This run uses the ASAP7 PDK with modified .lib files. The gates' delay, capacitance and power values were changed, so the results differ from those of the original ASAP7. The other PDK files (.lef, .gds, wire RC) are unchanged.

===== src/rtl/seq_det_pkg.sv =====
// Shared types and default constants for the run-time sequence detector.
package seq_det_pkg;

    // Controller states: waiting for a command, detecting, or parked after a one-shot match.
    typedef enum logic [1:0] {
        IDLE = 2'd0,
        RUN  = 2'd1,
        DONE = 2'd2
    } seq_state_t;

    localparam int DEF_SYM_W   = 3;
    localparam int DEF_SEQ_LEN = 8;
    localparam int DEF_TIMEOUT = 16;

    // Slot i sits at bits [3*i +: 3]; slot 0 is the oldest symbol of the pattern.
    // Slots 0..7 = 001,101,110,000,110,110,011,101.
    localparam logic [DEF_SEQ_LEN*DEF_SYM_W-1:0] SEQ_DEFAULT_PATTERN = {
        3'b101, 3'b011, 3'b110, 3'b110, 3'b000, 3'b110, 3'b101, 3'b001
    };

endpackage


===== src/rtl/seq_window_matcher.sv =====
// Symbol shift window with fill tracking and a combinational comparator that
// evaluates the window as it will look after the current shift.
module seq_window_matcher
    import seq_det_pkg::*;
#(
    parameter int SYM_W   = DEF_SYM_W,
    parameter int SEQ_LEN = DEF_SEQ_LEN
) (
    input  logic                     clk,
    input  logic                     reset,
    input  logic                     shift,
    input  logic                     flush,
    input  logic [SYM_W-1:0]         data_in,
    input  logic [SEQ_LEN*SYM_W-1:0] pattern,
    output logic                     match
);

    localparam int FILL_W = $clog2(SEQ_LEN + 1);

    logic [SYM_W-1:0]         r_window [SEQ_LEN];
    logic [FILL_W-1:0]        r_fill;
    logic [SEQ_LEN*SYM_W-1:0] w_next_window;
    logic                     w_full_next;

    // Post-shift view: older symbols move down one slot, the new symbol lands in the top slot.
    always_comb begin
        w_next_window = '0;
        for (int i = 0; i < SEQ_LEN - 1; i++) begin
            w_next_window[i*SYM_W +: SYM_W] = r_window[i+1];
        end
        w_next_window[(SEQ_LEN-1)*SYM_W +: SYM_W] = data_in;
        w_full_next = (r_fill >= FILL_W'(SEQ_LEN - 1));
        match       = shift && !flush && w_full_next && (w_next_window == pattern);
    end

    // Window contents need no reset: the fill count decides whether they are meaningful.
    always_ff @(posedge clk) begin
        if (shift && !flush) begin
            for (int i = 0; i < SEQ_LEN - 1; i++) begin
                r_window[i] <= r_window[i+1];
            end
            r_window[SEQ_LEN-1] <= data_in;
        end
    end

    // Fill count of valid symbols in the window, saturating at the window depth.
    always_ff @(posedge clk) begin
        if (reset || flush) begin
            r_fill <= '0;
        end else if (shift && (r_fill != FILL_W'(SEQ_LEN))) begin
            r_fill <= r_fill + FILL_W'(1);
        end
    end

endmodule


===== src/rtl/sequence_detector_ctrl.sv =====
// Run-time sequence detector controller: programmable pattern, arm/disarm,
// idle-timeout flush, saturating match counter and one-shot mode.
module sequence_detector_ctrl
    import seq_det_pkg::*;
#(
    parameter int SYM_W   = DEF_SYM_W,
    parameter int SEQ_LEN = DEF_SEQ_LEN,
    parameter int CNT_W   = 8,
    parameter int TIMEOUT = DEF_TIMEOUT
) (
    input  logic                       clk,
    input  logic                       reset,
    input  logic                       cfg_we,
    input  logic [$clog2(SEQ_LEN)-1:0] cfg_idx,
    input  logic [SYM_W-1:0]           cfg_sym,
    input  logic                       start,
    input  logic                       stop,
    input  logic                       one_shot,
    input  logic                       data_valid,
    input  logic [SYM_W-1:0]           data_in,
    output logic                       armed,
    output logic                       done,
    output logic                       sequence_found,
    output logic                       timeout_pulse,
    output logic [CNT_W-1:0]           match_count
);

    localparam int IDLE_W = $clog2(TIMEOUT + 1);
    localparam logic [SEQ_LEN*SYM_W-1:0] PATTERN_RST = (SEQ_LEN*SYM_W)'(SEQ_DEFAULT_PATTERN);

    seq_state_t               r_state;
    seq_state_t               w_state_next;
    logic [SYM_W-1:0]         r_pattern [SEQ_LEN];
    logic [SEQ_LEN*SYM_W-1:0] w_pattern_flat;
    logic [IDLE_W-1:0]        r_idle;
    logic [CNT_W-1:0]         r_count;
    logic                     r_one_shot;
    logic                     r_armed;
    logic                     r_done;
    logic                     r_found;
    logic                     r_timeout;
    logic                     w_start_ok;
    logic                     w_shift;
    logic                     w_timeout;
    logic                     w_flush;
    logic                     w_match;

    // stop always wins over start; start is only meaningful outside RUN.
    assign w_start_ok = start && !stop && (r_state != RUN);
    assign w_shift    = (r_state == RUN) && data_valid && !stop;
    assign w_timeout  = (r_state == RUN) && !data_valid && !stop &&
                        (r_idle == IDLE_W'(TIMEOUT - 1));
    assign w_flush    = stop || w_timeout || w_start_ok;

    // Flatten the pattern registers for the comparator.
    always_comb begin
        w_pattern_flat = '0;
        for (int i = 0; i < SEQ_LEN; i++) begin
            w_pattern_flat[i*SYM_W +: SYM_W] = r_pattern[i];
        end
    end

    seq_window_matcher #(
        .SYM_W   (SYM_W),
        .SEQ_LEN (SEQ_LEN)
    ) u_matcher (
        .clk     (clk),
        .reset   (reset),
        .shift   (w_shift),
        .flush   (w_flush),
        .data_in (data_in),
        .pattern (w_pattern_flat),
        .match   (w_match)
    );

    // State register.
    always_ff @(posedge clk) begin
        if (reset) begin
            r_state <= IDLE;
        end else begin
            r_state <= w_state_next;
        end
    end

    // Next-state decode.
    always_comb begin
        w_state_next = r_state;
        case (r_state)
            IDLE:    if (w_start_ok) w_state_next = RUN;
            RUN: begin
                if (stop)                       w_state_next = IDLE;
                else if (w_match && r_one_shot) w_state_next = DONE;
            end
            DONE: begin
                if (stop)       w_state_next = IDLE;
                else if (start) w_state_next = RUN;
            end
            default: w_state_next = IDLE;
        endcase
    end

    // Registered status outputs, decoded from the next state so they track it with one cycle latency.
    always_ff @(posedge clk) begin
        if (reset) begin
            r_armed   <= 1'b0;
            r_done    <= 1'b0;
            r_found   <= 1'b0;
            r_timeout <= 1'b0;
        end else begin
            r_armed   <= (w_state_next == RUN);
            r_done    <= (w_state_next == DONE);
            r_found   <= w_match;
            r_timeout <= w_timeout;
        end
    end

    // Match counter: cleared by an accepted start, saturates at all-ones.
    always_ff @(posedge clk) begin
        if (reset || w_start_ok) begin
            r_count <= '0;
        end else if (w_match && (r_count != '1)) begin
            r_count <= r_count + CNT_W'(1);
        end
    end

    // One-shot mode is captured only when detection is armed.
    always_ff @(posedge clk) begin
        if (reset) begin
            r_one_shot <= 1'b0;
        end else if (w_start_ok) begin
            r_one_shot <= one_shot;
        end
    end

    // Consecutive idle-cycle counter for the partial-match flush.
    always_ff @(posedge clk) begin
        if (reset || w_start_ok || stop || w_timeout || data_valid) begin
            r_idle <= '0;
        end else if (r_state == RUN) begin
            r_idle <= r_idle + IDLE_W'(1);
        end
    end

    // Pattern slots are writable only while idle so a running match never sees a torn pattern.
    always_ff @(posedge clk) begin
        if (reset) begin
            for (int i = 0; i < SEQ_LEN; i++) begin
                r_pattern[i] <= PATTERN_RST[i*SYM_W +: SYM_W];
            end
        end else if ((r_state == IDLE) && cfg_we) begin
            r_pattern[cfg_idx] <= cfg_sym;
        end
    end

    assign armed          = r_armed;
    assign done           = r_done;
    assign sequence_found = r_found;
    assign timeout_pulse  = r_timeout;
    assign match_count    = r_count;

endmodule


===== config.mk =====
export PLATFORM = asap7
export DESIGN_NAME = sequence_detector_ctrl
export DESIGN_NICKNAME = d
export VERILOG_FILES = /design/src/rtl/seq_det_pkg.sv /design/src/rtl/seq_window_matcher.sv /design/src/rtl/sequence_detector_ctrl.sv
export SDC_FILE = /design/constraint.sdc
export NUM_CORES = 1
export LEC_CHECK = 0
export ABC_AREA = 0
export BUFFER_PORTS_ARGS = -buffer_cell BUFx2_ASAP7_75t_R
export CORE_UTILIZATION = 57
export CORNER = TC
export CTS_BUF_LIST = BUFx16f_ASAP7_75t_R
export DETAILED_ROUTE_END_ITERATION = 6
export PLACE_DENSITY = 0.89
export SLEW_MARGIN = 15
export SYNTH_ARGS = -nofsm -noshare
export SYNTH_HDL_FRONTEND = slang
export SYNTH_HIERARCHICAL = 1
export SYNTH_MINIMUM_KEEP_SIZE = 0
export SYNTH_SLANG_ARGS = --single-unit
export TC_NLDM_LIB_FILES = /design/modified/asap7sc7p5t_AO_RVT_TT_nldm_211120.lib /design/modified/asap7sc7p5t_INVBUF_RVT_TT_nldm_220122.lib /design/modified/asap7sc7p5t_OA_RVT_TT_nldm_211120.lib /design/modified/asap7sc7p5t_SIMPLE_RVT_TT_nldm_211120.lib /design/modified/asap7sc7p5t_SEQ_RVT_TT_nldm_220123.lib

===== constraint.sdc =====
# times in ps, capacitances in fF
create_clock -name clk -period 890 [get_ports clk]
set_input_delay 89 -clock clk [delete_from_list [all_inputs] [get_ports clk]]
set_output_delay 89 -clock clk [all_outputs]
set_load 5 [all_outputs]

===== asap7_excerpts/config.mk =====
# Excerpt of asap7/config.mk
# The design's config.mk overrides what is set with ?=.
export DONT_USE_CELLS          = *x1p*_ASAP7* *xp*_ASAP7*
export DONT_USE_CELLS          += SDF* ICG*
export MIN_ROUTING_LAYER       ?= M2
export MIN_CLK_ROUTING_LAYER   ?= M4
export MAX_ROUTING_LAYER       ?= M7

===== asap7_excerpts/tech.lef =====
# Excerpt of asap7/lef/asap7_tech_1x_201209.lef
LAYER M2
  TYPE ROUTING ;
  DIRECTION HORIZONTAL ;
  WIDTH 0.018 ;
  PITCH 0.045 0.036 ;
END M2
LAYER M3
  TYPE ROUTING ;
  DIRECTION VERTICAL ;
  PITCH 0.036 ;
  WIDTH 0.018 ;
END M3
LAYER M4
  TYPE ROUTING ;
  DIRECTION HORIZONTAL ;
  PITCH 0.048 ;
  WIDTH 0.024 ;
END M4
LAYER M5
  TYPE ROUTING ;
  DIRECTION VERTICAL ;
  PITCH 0.048 ;
  WIDTH 0.024 ;
END M5
LAYER M6
  TYPE ROUTING ;
  DIRECTION HORIZONTAL ;
  PITCH 0.064 ;
  WIDTH 0.032 ;
END M6
LAYER M7
  TYPE ROUTING ;
  DIRECTION VERTICAL ;
  PITCH 0.064 ;
  WIDTH 0.032 ;
  TYPE ROUTING ;
  DIRECTION VERTICAL ;
END M7
# Excerpt of asap7/lef/asap7sc7p5t_28_R_1x_220121a.lef
SITE asap7sc7p5t
  CLASS CORE ;
  SIZE 0.054 BY 0.270 ;
END asap7sc7p5t

===== asap7_excerpts/setRC.tcl =====
# Excerpt of asap7/setRC.tcl
# kohm/um and fF/um, for estimates until the routed wires are extracted.
set_layer_rc -layer M2 -resistance 4.62311E-02 -capacitance 1.84542E-01
set_layer_rc -layer M3 -resistance 3.63251E-02 -capacitance 1.53955E-01
set_layer_rc -layer M4 -resistance 2.03083E-02 -capacitance 1.89434E-01
set_layer_rc -layer M5 -resistance 1.93005E-02 -capacitance 1.71593E-01
set_layer_rc -layer M6 -resistance 1.18619E-02 -capacitance 1.76146E-01
set_layer_rc -layer M7 -resistance 1.25311E-02 -capacitance 1.47030E-01
set_wire_rc -signal -resistance 3.23151E-02 -capacitance 1.73323E-01
set_wire_rc -clock -resistance 5.13971E-02 -capacitance 1.44549E-01

===== asap7_excerpts/modified/cells.lib =====
/* Modified .lib (not the original ASAP7 values) */
/* Excerpt of the modified library that the flow read. It holds, for a selection of cell families,
   the type with the most total area after synthesis of the first run. Some cells of the worst setup
   path after synthesis of the first run are included. Delay tables are given for some arcs of that
   path, cut to the rows and columns near its slews and loads. Where several tables fit an arc's
   edges, the slowest sets its delay; tables that set no delay on this path are left out. The other
   tables are samples, cut to their first index points. Units and nominal conditions, the same in
   each file, are given once. Everything else is left out. */
/* /design/modified/asap7sc7p5t_AO_RVT_TT_nldm_211120.lib (modified) */
library (asap7sc7p5t_AO_RVT_TT_nldm_211120) {
  delay_model : table_lookup;
  capacitive_load_unit (1,ff);
  leakage_power_unit : "1pW";
  time_unit : "1ps";
  voltage_unit : "1V";
  nom_voltage : 0.7;
  lu_table_template (delay_template_7x7_x1) {
    variable_1 : input_net_transition;
    variable_2 : total_output_net_capacitance;
  }
  cell (AO21x1_ASAP7_75t_R) {
    area : 0.08748;
    pin (Y) {
      direction : output;
      function : "(A1 * A2) + (B)";
      max_capacitance : 46.08;
      timing () {
        related_pin : "B";
        timing_sense : positive_unate;
        timing_type : combinational;
        when : "(!A1 * A2)";
        cell_fall (delay_template_7x7_x1) {
          index_1 ("20, 40");
          index_2 ("0.72, 1.44");
          values ( \
            "23.6327, 26.5427", \
            "27.784, 30.7921" \
          );
        }
      }
    }
    pin (A1) {
      direction : input;
      capacitance : 0.556025;
    }
    pin (A2) {
      direction : input;
      capacitance : 0.57002;
    }
    pin (B) {
      direction : input;
      capacitance : 0.570737;
    }
  }
  cell (AOI21x1_ASAP7_75t_R) {
    area : 0.11664;
    leakage_power () {
      value : 110.454;
    }
    pin (Y) {
      direction : output;
      function : "(!A1 * !B) + (!A2 * !B)";
      max_capacitance : 23.04;
    }
    pin (A1) {
      direction : input;
      capacitance : 1.11252;
    }
    pin (A2) {
      direction : input;
      capacitance : 0.963289;
    }
    pin (B) {
      direction : input;
      capacitance : 1.13437;
    }
  }
}
/* /design/modified/asap7sc7p5t_INVBUF_RVT_TT_nldm_220122.lib (modified) */
library (asap7sc7p5t_INVBUF_RVT_TT_nldm_211120) {
  lu_table_template (delay_template_7x7_x1) {
    variable_1 : input_net_transition;
    variable_2 : total_output_net_capacitance;
  }
  power_lut_template (power_template_7x7_x1) {
    variable_1 : input_transition_time;
    variable_2 : total_output_net_capacitance;
  }
  cell (BUFx2_ASAP7_75t_R) {
    area : 0.0729;
    leakage_power () {
      value : 135.062;
    }
    pin (Y) {
      direction : output;
      function : "A";
      max_capacitance : 92.16;
      internal_power () {
        related_pin : "A";
        rise_power (power_template_7x7_x1) {
          index_1 ("5, 10, 20");
          index_2 ("1.44, 2.88");
          values ( \
            "0.185959, 0.194851", \
            "0.182058, 0.190213", \
            "0.17394, 0.179146" \
          );
        }
      }
    }
    pin (A) {
      direction : input;
      capacitance : 0.42208;
    }
  }
  cell (BUFx6f_ASAP7_75t_R) {
    area : 0.1458;
    pin (Y) {
      direction : output;
      function : "A";
      max_capacitance : 184.32;
      timing () {
        related_pin : "A";
        timing_sense : positive_unate;
        timing_type : combinational;
        cell_fall (delay_template_7x7_x1) {
          index_1 ("5, 10, 20");
          index_2 ("2.88, 5.76");
          values ( \
            "16.3315, 18.6474", \
            "18.2164, 20.5343", \
            "21.8982, 24.1833" \
          );
        }
      }
    }
    pin (A) {
      direction : input;
      capacitance : 0.950267;
    }
  }
  cell (INVx1_ASAP7_75t_R) {
    area : 0.04374;
    leakage_power () {
      value : 92.5974;
    }
    pin (Y) {
      direction : output;
      function : "!A";
      max_capacitance : 46.08;
      timing () {
        related_pin : "A";
        timing_sense : negative_unate;
        timing_type : combinational;
        cell_rise (delay_template_7x7_x1) {
          index_1 ("10, 20, 40");
          index_2 ("0.72, 1.44, 2.88, 5.76, 11.52");
          values ( \
            "5.91556, 7.89881, 11.7728, 19.5418, 34.9802", \
            "7.88338, 10.3826, 14.3919, 22.0711, 37.4284", \
            "10.6691, 14.075, 19.2005, 27.1741, 42.5088" \
          );
        }
      }
    }
    pin (A) {
      direction : input;
      capacitance : 0.632327;
    }
  }
}
/* /design/modified/asap7sc7p5t_OA_RVT_TT_nldm_211120.lib (modified) */
library (asap7sc7p5t_OA_RVT_TT_nldm_211120) {
  lu_table_template (delay_template_7x7_x1) {
    variable_1 : input_net_transition;
    variable_2 : total_output_net_capacitance;
  }
  cell (OA211x2_ASAP7_75t_R) {
    area : 0.11664;
    pin (Y) {
      direction : output;
      function : "(A1 * B * C) + (A2 * B * C)";
      max_capacitance : 92.16;
      timing () {
        related_pin : "B";
        timing_sense : positive_unate;
        timing_type : combinational;
        when : "(A1 * A2 * C)";
        cell_fall (delay_template_7x7_x1) {
          index_1 ("5, 10, 20");
          index_2 ("1.44, 2.88");
          values ( \
            "31.2301, 34.7982", \
            "32.7835, 36.3815", \
            "35.7209, 39.3015" \
          );
        }
      }
    }
    pin (A1) {
      direction : input;
      capacitance : 0.37095;
    }
    pin (A2) {
      direction : input;
      capacitance : 0.39285;
    }
    pin (B) {
      direction : input;
      capacitance : 0.299297;
    }
    pin (C) {
      direction : input;
      capacitance : 0.307385;
    }
  }
  cell (OA21x2_ASAP7_75t_R) {
    area : 0.10206;
    leakage_power () {
      value : 163.596;
    }
    pin (Y) {
      direction : output;
      function : "(A1 * B) + (A2 * B)";
      max_capacitance : 92.16;
    }
    pin (A1) {
      direction : input;
      capacitance : 0.42156;
    }
    pin (A2) {
      direction : input;
      capacitance : 0.444517;
    }
    pin (B) {
      direction : input;
      capacitance : 0.435217;
    }
  }
}
/* /design/modified/asap7sc7p5t_SIMPLE_RVT_TT_nldm_211120.lib (modified) */
library (asap7sc7p5t_SIMPLE_RVT_TT_nldm_211120) {
  lu_table_template (delay_template_7x7_x1) {
    variable_1 : input_net_transition;
    variable_2 : total_output_net_capacitance;
  }
  power_lut_template (power_template_7x7_x1) {
    variable_1 : input_transition_time;
    variable_2 : total_output_net_capacitance;
  }
  cell (AND3x1_ASAP7_75t_R) {
    area : 0.08748;
    leakage_power () {
      value : 192.452;
    }
    pin (Y) {
      direction : output;
      function : "(A * B * C)";
      max_capacitance : 46.08;
      internal_power () {
        related_pin : "C";
        rise_power (power_template_7x7_x1) {
          index_1 ("5, 10, 20");
          index_2 ("0.72, 1.44, 2.88");
          values ( \
            "0.106726, 0.111382, 0.116386", \
            "0.103217, 0.107659, 0.112693", \
            "0.0980426, 0.102073, 0.104574" \
          );
        }
      }
    }
    pin (A) {
      direction : input;
      capacitance : 0.477702;
    }
    pin (B) {
      direction : input;
      capacitance : 0.447942;
    }
    pin (C) {
      direction : input;
      capacitance : 0.447355;
    }
  }
  cell (AND4x2_ASAP7_75t_R) {
    area : 0.11664;
    pin (Y) {
      direction : output;
      function : "(A * B * C * D)";
      max_capacitance : 92.16;
      timing () {
        related_pin : "A";
        timing_sense : positive_unate;
        timing_type : combinational;
        cell_rise (delay_template_7x7_x1) {
          index_1 ("5, 10, 20");
          index_2 ("1.44, 2.88");
          values ( \
            "31.1419, 35.6053", \
            "32.0965, 36.6176", \
            "34.5243, 39.0337" \
          );
        }
      }
    }
    pin (A) {
      direction : input;
      capacitance : 0.481223;
    }
    pin (B) {
      direction : input;
      capacitance : 0.446436;
    }
    pin (C) {
      direction : input;
      capacitance : 0.444433;
    }
    pin (D) {
      direction : input;
      capacitance : 0.458311;
    }
  }
  cell (NAND2x1_ASAP7_75t_R) {
    area : 0.08748;
    leakage_power () {
      value : 165.136;
    }
    pin (Y) {
      direction : output;
      function : "(!A) + (!B)";
      max_capacitance : 46.08;
      timing () {
        related_pin : "A";
        timing_sense : negative_unate;
        timing_type : combinational;
        cell_rise (delay_template_7x7_x1) {
          index_1 ("5, 10, 20");
          index_2 ("0.72, 1.44");
          values ( \
            "8.09414, 10.4062", \
            "9.43215, 11.8201", \
            "12.2855, 14.6285" \
          );
        }
      }
    }
    pin (A) {
      direction : input;
      capacitance : 1.02979;
    }
    pin (B) {
      direction : input;
      capacitance : 1.02994;
    }
  }
  cell (NOR2x1_ASAP7_75t_R) {
    area : 0.08748;
    leakage_power () {
      value : 86.1659;
    }
    pin (Y) {
      direction : output;
      function : "(!A * !B)";
      max_capacitance : 46.08;
    }
    pin (A) {
      direction : input;
      capacitance : 0.841142;
    }
    pin (B) {
      direction : input;
      capacitance : 0.854431;
    }
  }
  cell (NOR3x1_ASAP7_75t_R) {
    area : 0.16038;
    pin (Y) {
      direction : output;
      function : "(!A * !B * !C)";
      max_capacitance : 46.08;
      timing () {
        related_pin : "B";
        timing_sense : negative_unate;
        timing_type : combinational;
        cell_fall (delay_template_7x7_x1) {
          index_1 ("10, 20, 40");
          index_2 ("0.72, 1.44");
          values ( \
            "11.0517, 13.3239", \
            "14.0461, 16.4314", \
            "18.6669, 21.7312" \
          );
        }
      }
    }
    pin (A) {
      direction : input;
      capacitance : 1.10531;
    }
    pin (B) {
      direction : input;
      capacitance : 1.0737;
    }
    pin (C) {
      direction : input;
      capacitance : 1.03757;
    }
  }
  cell (OR3x1_ASAP7_75t_R) {
    area : 0.08748;
    leakage_power () {
      value : 128.422;
    }
    pin (Y) {
      direction : output;
      function : "(A) + (B) + (C)";
      max_capacitance : 46.08;
      timing () {
        related_pin : "C";
        timing_sense : positive_unate;
        timing_type : combinational;
        cell_fall (delay_template_7x7_x1) {
          index_1 ("10, 20");
          index_2 ("1.44, 2.88, 5.76");
          values ( \
            "34.9578, 41.3245, 52.3053", \
            "37.1871, 43.5275, 54.5442" \
          );
        }
      }
    }
    pin (A) {
      direction : input;
      capacitance : 0.632915;
    }
    pin (B) {
      direction : input;
      capacitance : 0.591776;
    }
    pin (C) {
      direction : input;
      capacitance : 0.592082;
    }
  }
  cell (XOR2x2_ASAP7_75t_R) {
    area : 0.16038;
    leakage_power () {
      value : 447.482;
    }
    pin (Y) {
      direction : output;
      function : "(A * !B) + (!A * B)";
      max_capacitance : 92.16;
      timing () {
        related_pin : "A";
        timing_sense : positive_unate;
        timing_type : combinational;
        when : "!B";
        cell_rise (delay_template_7x7_x1) {
          index_1 ("5, 10, 20");
          index_2 ("1.44, 2.88");
          values ( \
            "14.5583, 17.0273", \
            "15.3207, 17.788", \
            "16.7343, 19.1901" \
          );
        }
      }
    }
    pin (A) {
      direction : input;
      capacitance : 1.03134;
    }
    pin (B) {
      direction : input;
      capacitance : 1.08867;
    }
  }
}
/* /design/modified/asap7sc7p5t_SEQ_RVT_TT_nldm_220123.lib (modified) */
library (asap7sc7p5t_SEQ_RVT_TT_nldm_220123) {
  lu_table_template (delay_template_7x7) {
    variable_1 : input_net_transition;
    variable_2 : total_output_net_capacitance;
  }
  power_lut_template (passive_power_template_7x1) {
    variable_1 : input_transition_time;
  }
  cell (DFFHQNx1_ASAP7_75t_R) {
    area : 0.2916;
    leakage_power () {
      value : 303.253;
    }
    pin (QN) {
      direction : output;
      function : "IQN";
      max_capacitance : 46.08;
      timing () {
        related_pin : "CLK";
        timing_sense : non_unate;
        timing_type : rising_edge;
        cell_fall (delay_template_7x7) {
          index_1 ("5, 10, 20");
          index_2 ("1.44, 2.88");
          values ( \
            "41.0096, 47.7454", \
            "42.4169, 49.1533", \
            "45.0679, 51.803" \
          );
        }
      }
    }
    pin (CLK) {
      direction : input;
      capacitance : 0.422515;
      internal_power () {
        when : "(!D * !QN)";
        fall_power (passive_power_template_7x1) {
          index_1 ("5, 10, 20");
          values ( \
            "0.56236, 0.558997, 0.553216" \
          );
        }
      }
    }
    pin (D) {
      direction : input;
      capacitance : 0.497352;
    }
    ff (IQN,IQNN) {
      clocked_on : "CLK";
      next_state : "!D";
    }
  }
}

(results with the modified .lib)
; ---- The excerpt's cells in the synthesized netlist of the first run
[synth_cell_usage]
columns = lib_cell, n, area_um2
row1 = DFFHQNx1, 67, 19.537
row2 = AND3x1, 36, 3.149
row3 = BUFx2, 36, 2.624
row4 = OA21x2, 23, 2.347
row5 = INVx1, 52, 2.274
row6 = AOI21x1, 19, 2.216
row7 = XOR2x2, 13, 2.085
row8 = NAND2x1, 23, 2.012
row9 = AO21x1, 20, 1.750
row10 = NOR2x1, 18, 1.575
row11 = OR3x1, 18, 1.575
row12 = OA211x2, 10, 1.166
row13 = NOR3x1, 3, 0.481
row14 = BUFx6f, 2, 0.292
row15 = AND4x2, 1, 0.117
row16 = types not in the excerpt (15), 49, 5.599
row17 = all cells, 390, 48.799

; ---- Slew, load and delay along the worst setup path after synthesis of the first run
; OpenSTA, ideal clock, no wires.
[synth_path_start]
kind = reg-to-reg
launch_clock_arrival_ps = 0.0
[synth_arcs]
columns = lib_cell, arc, edges, input_transition_ps, output_load_fF, arc_delay_ps
row1 = DFFHQNx1, CLK to QN, rise to fall, 0.0, 2.51, 44.6
row2 = INVx1, A to Y, fall to rise, 26.3, 7.72, 28.9
row3 = OR4x1, B to Y, rise to rise, 48.0, 3.90, 39.9
row4 = NOR3x1, B to Y, rise to fall, 39.9, 0.97, 19.7
row5 = OR3x1, C to Y, fall to fall, 18.7, 1.47, 37.1
row6 = INVx1, A to Y, fall to rise, 18.3, 1.22, 9.2
row7 = AND2x4, B to Y, rise to rise, 10.7, 4.65, 21.5
row8 = AND5x1, C to Y, rise to rise, 14.9, 0.48, 37.5
row9 = AND4x2, A to Y, rise to rise, 14.0, 2.43, 36.2
row10 = INVx1, A to Y, rise to fall, 20.3, 5.35, 18.0
row11 = OR4x2, B to Y, fall to fall, 26.2, 3.05, 56.6
row12 = AO21x1, B to Y, fall to fall, 24.8, 0.29, 22.9
row13 = OA211x2, B to Y, fall to fall, 7.4, 0.95, 30.7
row14 = BUFx6f, A to Y, fall to fall, 12.4, 0.49, 17.2
[synth_path_end]
arrival_ps = 420.1
required_time_ps = 886.0
slack_ps = 465.9

(results with the modified .lib)
==> results.md, run 1 <==
* Cell area after synthesis at 48.8 µm²
* Core ar. at around 80 µm²
* Vias at 3,246
* Postcts setup bufs at 0
* Final setup viols at 0
* Worst-Skew Late Latency at 45 ps
* DR DRC count at 0
* Synth top cells by count: DFFHQNx1, INVx1, AND3x1, BUFx2
* Mapped Nets at 406
* CTS Buf Count at 9
* Clk slew on worst S/H paths at 10 ps
* Top-count cell post-synth: DFFHQNx1
* Maximum clock frequency at 2190 MHz
* P_leak at about 0.066 µW
* CTS tree: done
* Seq cells post-synth at 67
* Peak per-stage delay on the critical path at 60 ps
* Clock Skew at approximately 2.8 ps
* Slowest cell on crit path: OR4x2
* Syn_area_per_cell at 0.125 µm²
* Nets@finish at 405
* Post-synthesis sequential area ratio at 40.0%
* TritonRoute pass-1 iters at 5
* Status: finished clean
* Crit. End Element: flip-flop
* Reg-to-reg slack, setup at roughly 430 ps
* Vias in the first global route at between 2,000 and 3,000
* Fraction of layout cells with a size suffix above 1 at 28.2%
* Hold Buf Count CTS at 0
* Via density per instance at 7.06
* Row count at 33
* Synth warnings at 33
* Die Y-Extent at around 11 µm
* Top_reg_cell synth: DFFHQNx1
* Worst-path cell chain: INVx1 > OR4x1 > NOR3x1 > OR3x1 > INVx1 > AND2x4 > AND5x1 > AND4x2 > INVx1 > OR4x2 > AO21x1 > OA211x2
* Post-route minimum period at 457 ps
* Area leader, netlist: DFFHQNx1
* Routed WL at 828 µm
* Area delta synth->final at 9.17%
* Dpl cell area at 49.7 µm²
* DRT antenna net count at 0
* Die area at 127 µm²
* Slew Limit Headroom at 52.6%
* Max-cap violations at 0
* Final antenna diode count at 0
* Asr flop ratio synth at 0%
* Setup TNS at 0 ps
* DRT iter0 DRCs at 52
* Largest net degree at the start of global routing at 24
* Worst min path class: reg2reg
* Fin. Hold Viols at 0
* CP dominant cell by count: INVx1
* Final instance area at 53.3 µm²
* Least-Margin Pin Slew at 152 ps
* I/O Buffers at 27
* Global-route wire length before repair at 1.35 mm
* DP HPWL at 614 µm
* Worst Setup Start Kind: flip-flop
* CTS sink cnt at 67
* Unrepaired setup endpoints after global routing: no
* CTS Root Cell: BUFx16f
* Grt total ovfl at 0
* GRT Total Usage at between 8 and 9%
* Max FO, Critical Path at 20
* Yosys top cell area share at about two fifths
* CTS-repair resized insts at 0
* Peak supply drop at around 1400 µV
* Starting density of the core at 59.7%
* Mapped Cells at between 300 and 400
* Period Utilization, post-route at between 50% and 60%
* Leading post-synthesis cells by cell area: DFFHQNx1, AND3x1, BUFx2
* I/O Pins at 28
* Pins Over Slew Limit at 0
* WP data arrival at 499 ps
* Worst path required time at a little over 900 ps
* H-tree levels at 3
* Power per cell area at 4340 nW/µm²
* Chip Width at 11.3 µm
* Routed len/inst at ~1.8 µm
* Gpl congestion at 0.548
* Unique masters post-synth at 30
* Crit path kind: reg2reg
* CTS max path bufs at 2
[per-stage QoR]
stage / hold slack [ps] / std cells / worst slack (ps) / total power, µW / utilization (%)
floorplan: 44.4 / 390 / 466 / 109 / -
global placement: 46.1 / 444 / 428 / 111 / 60.7
detailed placement: 46.7 / 444 / 423 / 112 / 60.7
CTS: 47.2 / 460 / 438 / 232 / 65.1
global route: 47.9 / 460 / 419 / 235 / 65.1
finish: 47.3 / 460 / 433 / 231 / 65.1
[sequential cells by signal (all words and copies together), names as in the netlist, 4 cells and up]
name / count
match_count: 8
u_matcher/r_window: 21
r_idle: 5
u_matcher/r_fill: 4
r_pattern: 24
[layout make-up]
cell class,count,area (µm²)
multi-input combinational,232,24.0
fill,370,28.5
clock buffer,10,3.21
inverter,52,2.27
timing repair buffer,27,1.97
clock inverter,6,0.408
tap,66,1.92
sequential,67,19.5
[cell families (layout without fill, tap and decap cells)]
group | count (synthesis) | count (layout) | synth area share, %
AOI/OAI and AO/OA | 85 | 85 | 18.9
xor gates and xnor gates | 15 | 15 | 4.93
buffers and inverters | 91 | 95 | 10.9
DFF | 67 | 67 | 40.0
and+or+nand+nor | 132 | 132 | 25.3
[worst max-delay path: cells and delay by family (launching register included)]
kind | cells | cell delay, ps
compound gates | 2 | 54
buf+inv | 3 | 77
flops | 1 | 49
simple gates | 7 | 271
[per-layer routing]
metal	up-vias	wire [µm]	share of wire [%]	global-route usage, %
M1	1289	-	-	-
M2	1735	326	39	19.3
M3	191	394	48	16.1
M4	31	71	8.6	2.23
M5	0	35	4.2	3.65
M6	0	0	0	0
M7	-	0	0	0
[where the power goes]
group / total, µW / switching, µW / internal [µW]
Combinational: 15.0 / 7.17 / 7.80
Sequential: 94.9 / 2.71 / 92.2
Clock: 121 / 36.8 / 84.5
[path summary, 6_finish.rpt]
path,cells past startpoint,from,to
setup reg to reg,12,r_state[1],match_count[5]
hold / removal,1,u_matcher/r_window[1][1],u_matcher/r_window[1][1]
setup / recovery,12,r_state[1],match_count[5]
hold reg to reg,1,u_matcher/r_window[1][1],u_matcher/r_window[1][1]
[cell usage in the layout, fill, tap and decap left out]
master    count
NOR2x1       18
AND2x2        9
BUFx2        27
NAND3x1       1
BUFx16f      10
AOI21x1      19
OA22x2        3
NOR3x1        3
AO21x1       20
AO222x2       1
XOR2x2       13
OR4x2         2
AND2x4        1
OA211x2      10
AND5x1        7
INVx1        52
OR3x1        18
OAI21x1       7
XNOR2x2       2
OA21x2       23
INVx2         4
AND4x1        4
AOI22x1       2
OR2x2         3
AND4x2        1
INVx4         2
NAND2x1      23
AND3x1       36
DFFHQNx1     67
OR5x1         1
OR4x1         5
No activity file was read; power rests on OpenSTA's default activity.
==> run 2, diff against run 1 <==
Clock period 890 ps to 460 ps, I/O delays scaled along.
(results with the modified .lib)
==> results.md, run 2 (synthesis gave the netlist of run 1 again) <==
* Crit. End Element: flip-flop
* Top Family by Delay on Critical Path: simple AND/OR/NAND/NOR gates
* Vias in the first global route at 3,011
* I/O Pins at 28
* Hold Buf Count CTS at 0
* CTS-repair resized insts at 0
* Fraction of layout cells with a size suffix above 1 at 28.5%
* CTS sink cnt at 67
* Max FO, Critical Path at 8
* Grt total ovfl at 0
* Worst min path class: in2reg
* DRT antenna net count at 0
* CTS Root Cell: BUFx16f
* WP data arrival at between 400 and 500 ps
* Status: finished clean
* Clk slew on worst S/H paths at 10 ps
* GRT Total Usage at 8.34%
* Total power at around 450 µW
* CTS Buf Count at 9
* Via density per instance at 7.13
* Slowest cell on crit path: OR4x2
* I/O Buffers at 27
* Most frequent cells in the layout: DFFHQNx1, INVx1, AND3x1
* Core ar. at around 82 µm²
* Postcts setup bufs at 0
* Area delta synth->final at 9.56%
* Worst-path cell chain: INVx1 > OR4x1 > NOR3x1 > OR3x1 > INVx1 > AND2x4 > AND5x1 > AND4x2 > INVx1 > OR4x2 > AO21x1 > OA211x2
* Die Y-Extent at around 11 µm
* Period Utilization, post-route at about nine tenths
* CTS tree: done
* H-tree levels at 3
* Non-filler cells, final at 462
* Max-cap violations at 0
* Dpl cell area at 49.8 µm²
* Crit path kind: reg2reg
* Peak supply drop at 3090 µV
* Largest net degree at the start of global routing at 23
* Worst slack, placed at 48.9 ps
* Final antenna diode count at 0
* Crit path buf inv count at 3
* Final setup viols at 0
* CP dominant cell by count: INVx1
* Unrepaired setup endpoints after global routing: no
* CTS max path bufs at 2
* Starting density of the core at 59.7%
* DR DRC count at 0
* Routed len/inst at 1.77 µm
* Least-Margin Pin Slew at 148 ps
* Fin. Hold Viols at 0
* Die area at ~130 µm²
* Setup TNS at 0 ps
* Vias at 3,293
* Fill cells at 398
* Post-route minimum period at 419 ps
* Most common cell after layout, fill and taps aside: DFFHQNx1
* Gpl congestion at 0.537
* Peak per-stage delay on the critical path at 60 ps
* Worst-Skew Late Latency at 46 ps
* DRT iter0 DRCs at roughly 100
* TritonRoute pass-1 iters at 4
* Most flops, register: r_pattern
* Max reg flops at 24
* Chip Width at 11.3 µm
* Routed WL at approximately 800 µm
* Pins Over Slew Limit at 0
* Power per cell area at ~8400 nW/µm²
* Worst Setup Start Kind: flip-flop
* Maximum clock frequency at 2390 MHz
* Row count at 33
* Global-route wire length before repair at 1.36 mm
* Clock Skew at 3.14 ps
* Nets@finish at 407
* Final instance area at between 50 and 60 µm²
* Worst path required time at 502 ps
* P_leak at 0.0665 µW
* Slew Limit Headroom at between 50% and 60%
* Placed insts at 446
* DP HPWL at a little over 600 µm
* Worst setup margin at a little over 40 ps
## run 2: metrics by stage
stage,hold WS (ps),utilization (%)
6_report,30.6,65.4
5_1_grt,29.0,65.4
4_1_cts,29.7,65.4
3_5_place_dp,45.8,60.9
3_3_place_gp,46.5,60.9
2_1_floorplan,44.4,-
## run 2: final timing paths
check	startpoint	end	slack, ps	depth (start not counted)
min reg2reg	u_matcher/r_window[1][0]	u_matcher/r_window[1][0]	47	1
min	data_in[1]	u_matcher/r_window[7][1]	31	2
max reg2reg	r_state[1]	match_count[5]	41	12
max	r_state[1]	match_count[5]	41	12
## run 2: where the power goes
part           internal (µW)  switching [µW]  total (µW)
clock                    164            71.7         236
combinational           15.4            13.9        29.4
sequential               178            5.17         183
total                    357            90.8         448
## run 2: final cells by class
cell class / count / area [µm²] / share of cell area (%)
flip-flops and latches: 67 / 19.5 / 36.5
well taps: 66 / 1.92 / 3.60
multi-input cells: 232 / 24.0 / 44.8
inverters: 52 / 2.27 / 4.25
clock buffers: 10 / 3.21 / 6.00
repair buffers: 29 / 2.14 / 4.01
clock inverters: 6 / 0.423 / 0.791
## run 2: worst register-to-register path, stage by stage (launching register included)
cell	delay (ps)
DFFHQNx1	49
INVx1	19
OR4x1	38
NOR3x1	23
OR3x1	40
INVx1	11
AND2x4	23
AND5x1	39
AND4x2	38
INVx1	21
OR4x2	60
AO21x1	25
OA211x2	30
## run 2: routing by layer
metal  GRT usage, %  routed length (µm)  vias to the layer above  part of all wire (%)
M4             2.49                  75                       33                   9.2
M2             18.6                 310                     1734                    38
M5             2.92                  30                        0                   3.7
M3             16.6                 403                      233                    49
M7                0                   0                        -                     0
M6                0                   0                        0                     0
M1                -                   -                     1293                     -
==> run 3, diff against run 2 <==
==> constraint.sdc (replaced) <==
# times in ps, capacitances in fF
create_clock -name clk -period 460 [get_ports clk]
set_input_delay 92 -clock clk [delete_from_list [all_inputs] [get_ports clk]]
set_output_delay 92 -clock clk [all_outputs]
set_load 5 [all_outputs]
(results with the modified .lib)
==> results.md, run 3 (synthesis gave the netlist of run 1 again) <==
* Max-cap violations at 0
* TritonRoute pass-1 iters at 3
* P_leak at 0.0656 µW
* Die area at between 100 and 150 µm²
* DR DRC count at 0
* DRT antenna net count at 0
* Post-route minimum period at between 400 and 500 ps
* CTS sink cnt at 67
* Hold Buf Count CTS at 0
* Worst-Skew Late Latency at 46 ps
* Final setup viols at 0
* Gpl congestion at 0.547
* Fraction of layout cells with a size suffix above 1 at between 20% and 30%
* Most flops, register: r_pattern
* GRT Total Usage at 8.55%
* Largest net degree at the start of global routing at 23
* Final instance area at around 53 µm²
* Most common cell after layout, fill and taps aside: DFFHQNx1
* Routed len/inst at 1.83 µm
* Fin. Hold Viols at 0
* Worst slack, placed at 28.5 ps
* Worst setup margin at 42.8 ps
* Crit. End Element: flip-flop
* Via density per instance at 7.14
* Worst Setup Start Kind: flip-flop
* Core ar. at approximately 82 µm²
* Status: finished clean
* Setup TNS at 0 ps
* Die Y-Extent at 11.3 µm
* Reg-to-reg slack, setup at 43 ps
* CTS Buf Count at 9
* Starting density of the core at 59.7%
* Nets@finish at 407
* CTS max path bufs at 2
* DRT iter0 DRCs at 49
* Reg2reg end: match_count[5]
* Maximum clock frequency at 2400 MHz
* Final antenna diode count at 0
* Crit path kind: reg2reg
* Clk slew on worst S/H paths at between 9 and 10 ps
* Max reg flops at 24
* CTS tree: done
* Register-to-Register Path Depth at 12
* CTS-repair resized insts at 0
* Layout Utilization at 64.8%
* WP data arrival at 458 ps
* Power per cell area at 8020 nW/µm²
* Clock Skew at 3.96 ps
* Postcts setup bufs at 0
* Period Utilization, post-route at 90.7%
* Peak supply drop at 2930 µV
* Least-Margin Pin Slew at 147 ps
* H-tree levels at 3
* CTS Root Cell: BUFx16f
* Chip Width at 11.3 µm
* Worst min path class: reg2reg
* Critical path origin: r_state[1]
* DP HPWL at a little over 600 µm
* Hold depth at 1
* Worst path required time at 501 ps
* Unrepaired setup endpoints after global routing: no
* Grt total ovfl at 0
* I/O Pins at 28
* HP Start: u_matcher/r_window[1][0]
* Dpl cell area at 49.8 µm²
* Global-route wire length before repair at about 1.4 mm
* Worst hold slack at 46.4 ps
* Vias at 3,293
* Area delta synth->final at 8.67%
* I/O Buffers at 27
* Max FO, Critical Path at 8
* Vias in the first global route at 3,074
* Slew Limit Headroom at 53.9%
* Pins Over Slew Limit at 0
* Most frequent cells in the layout: DFFHQNx1, INVx1, AND3x1
* Worst r2r src: r_state[1]
* Routed WL at about 840 µm
* Row count at 33
* Hold Path End: u_matcher/r_window[1][0]
## run 3: cell types whose count changed in the layout (fill, tap and decap cells not counted), sizes merged
| cell | delta |
|---|---|
| BUF | -1 |
## run 3: worst max-delay path, stage by stage, from the launching register on
cell and delay, ps:
DFFHQNx1 48, INVx1 18, OR4x1 38, NOR3x1 22, OR3x1 39, INVx1 11, AND2x4 23, AND5x1 38
AND4x2 38, INVx1 21, OR4x2 60, AO21x1 24, OA211x2 30
## run 3: layer usage
layer,vias to the layer above,wire length (µm),global-route usage (%)
M7,-,0,0
M6,0,0,0
M2,1779,319,18.7
M4,29,72,2.97
M3,193,428,17.5
M5,0,24,2.35
M1,1292,-,-
## run 3: where the power goes
part	leakage, µW	internal (µW)	switching [µW]	total [µW]
clock network	0.00497	146	66.1	212
registers	0.0192	178	5.27	184
logic	0.0415	15.4	14.1	29.6
## run 3: per-stage QoR
stage	cells	power [µW]
6_report	461	425
5_1_grt	461	433
4_1_cts	461	425
3_5_place_dp	446	216
3_3_place_gp	446	216
2_1_floorplan	390	211
## run 3: area by class of cell
class                           instances  area [µm²]
Clock buffer                            9        2.89
Clock inverter                          6       0.306
Fill cell                             372        28.8
Inverter                               52        2.27
Multi-Input combinational cell        232        24.0
Sequential cell                        67        19.5
Tap cell                               66        1.92
Timing Repair Buffer                   29        2.14
## run 3: worst max-delay path by stage
| stage | cells past startpoint | endpoint |
|---|---|---|
| final | 12 | match_count[5] |
| after floorplan | 13 | match_count[5] |
| after global routing | 12 | match_count[5] |
| after detailed placement | 12 | match_count[5] |
| after global placement | 12 | match_count[5] |
| after CTS | 12 | match_count[5] |
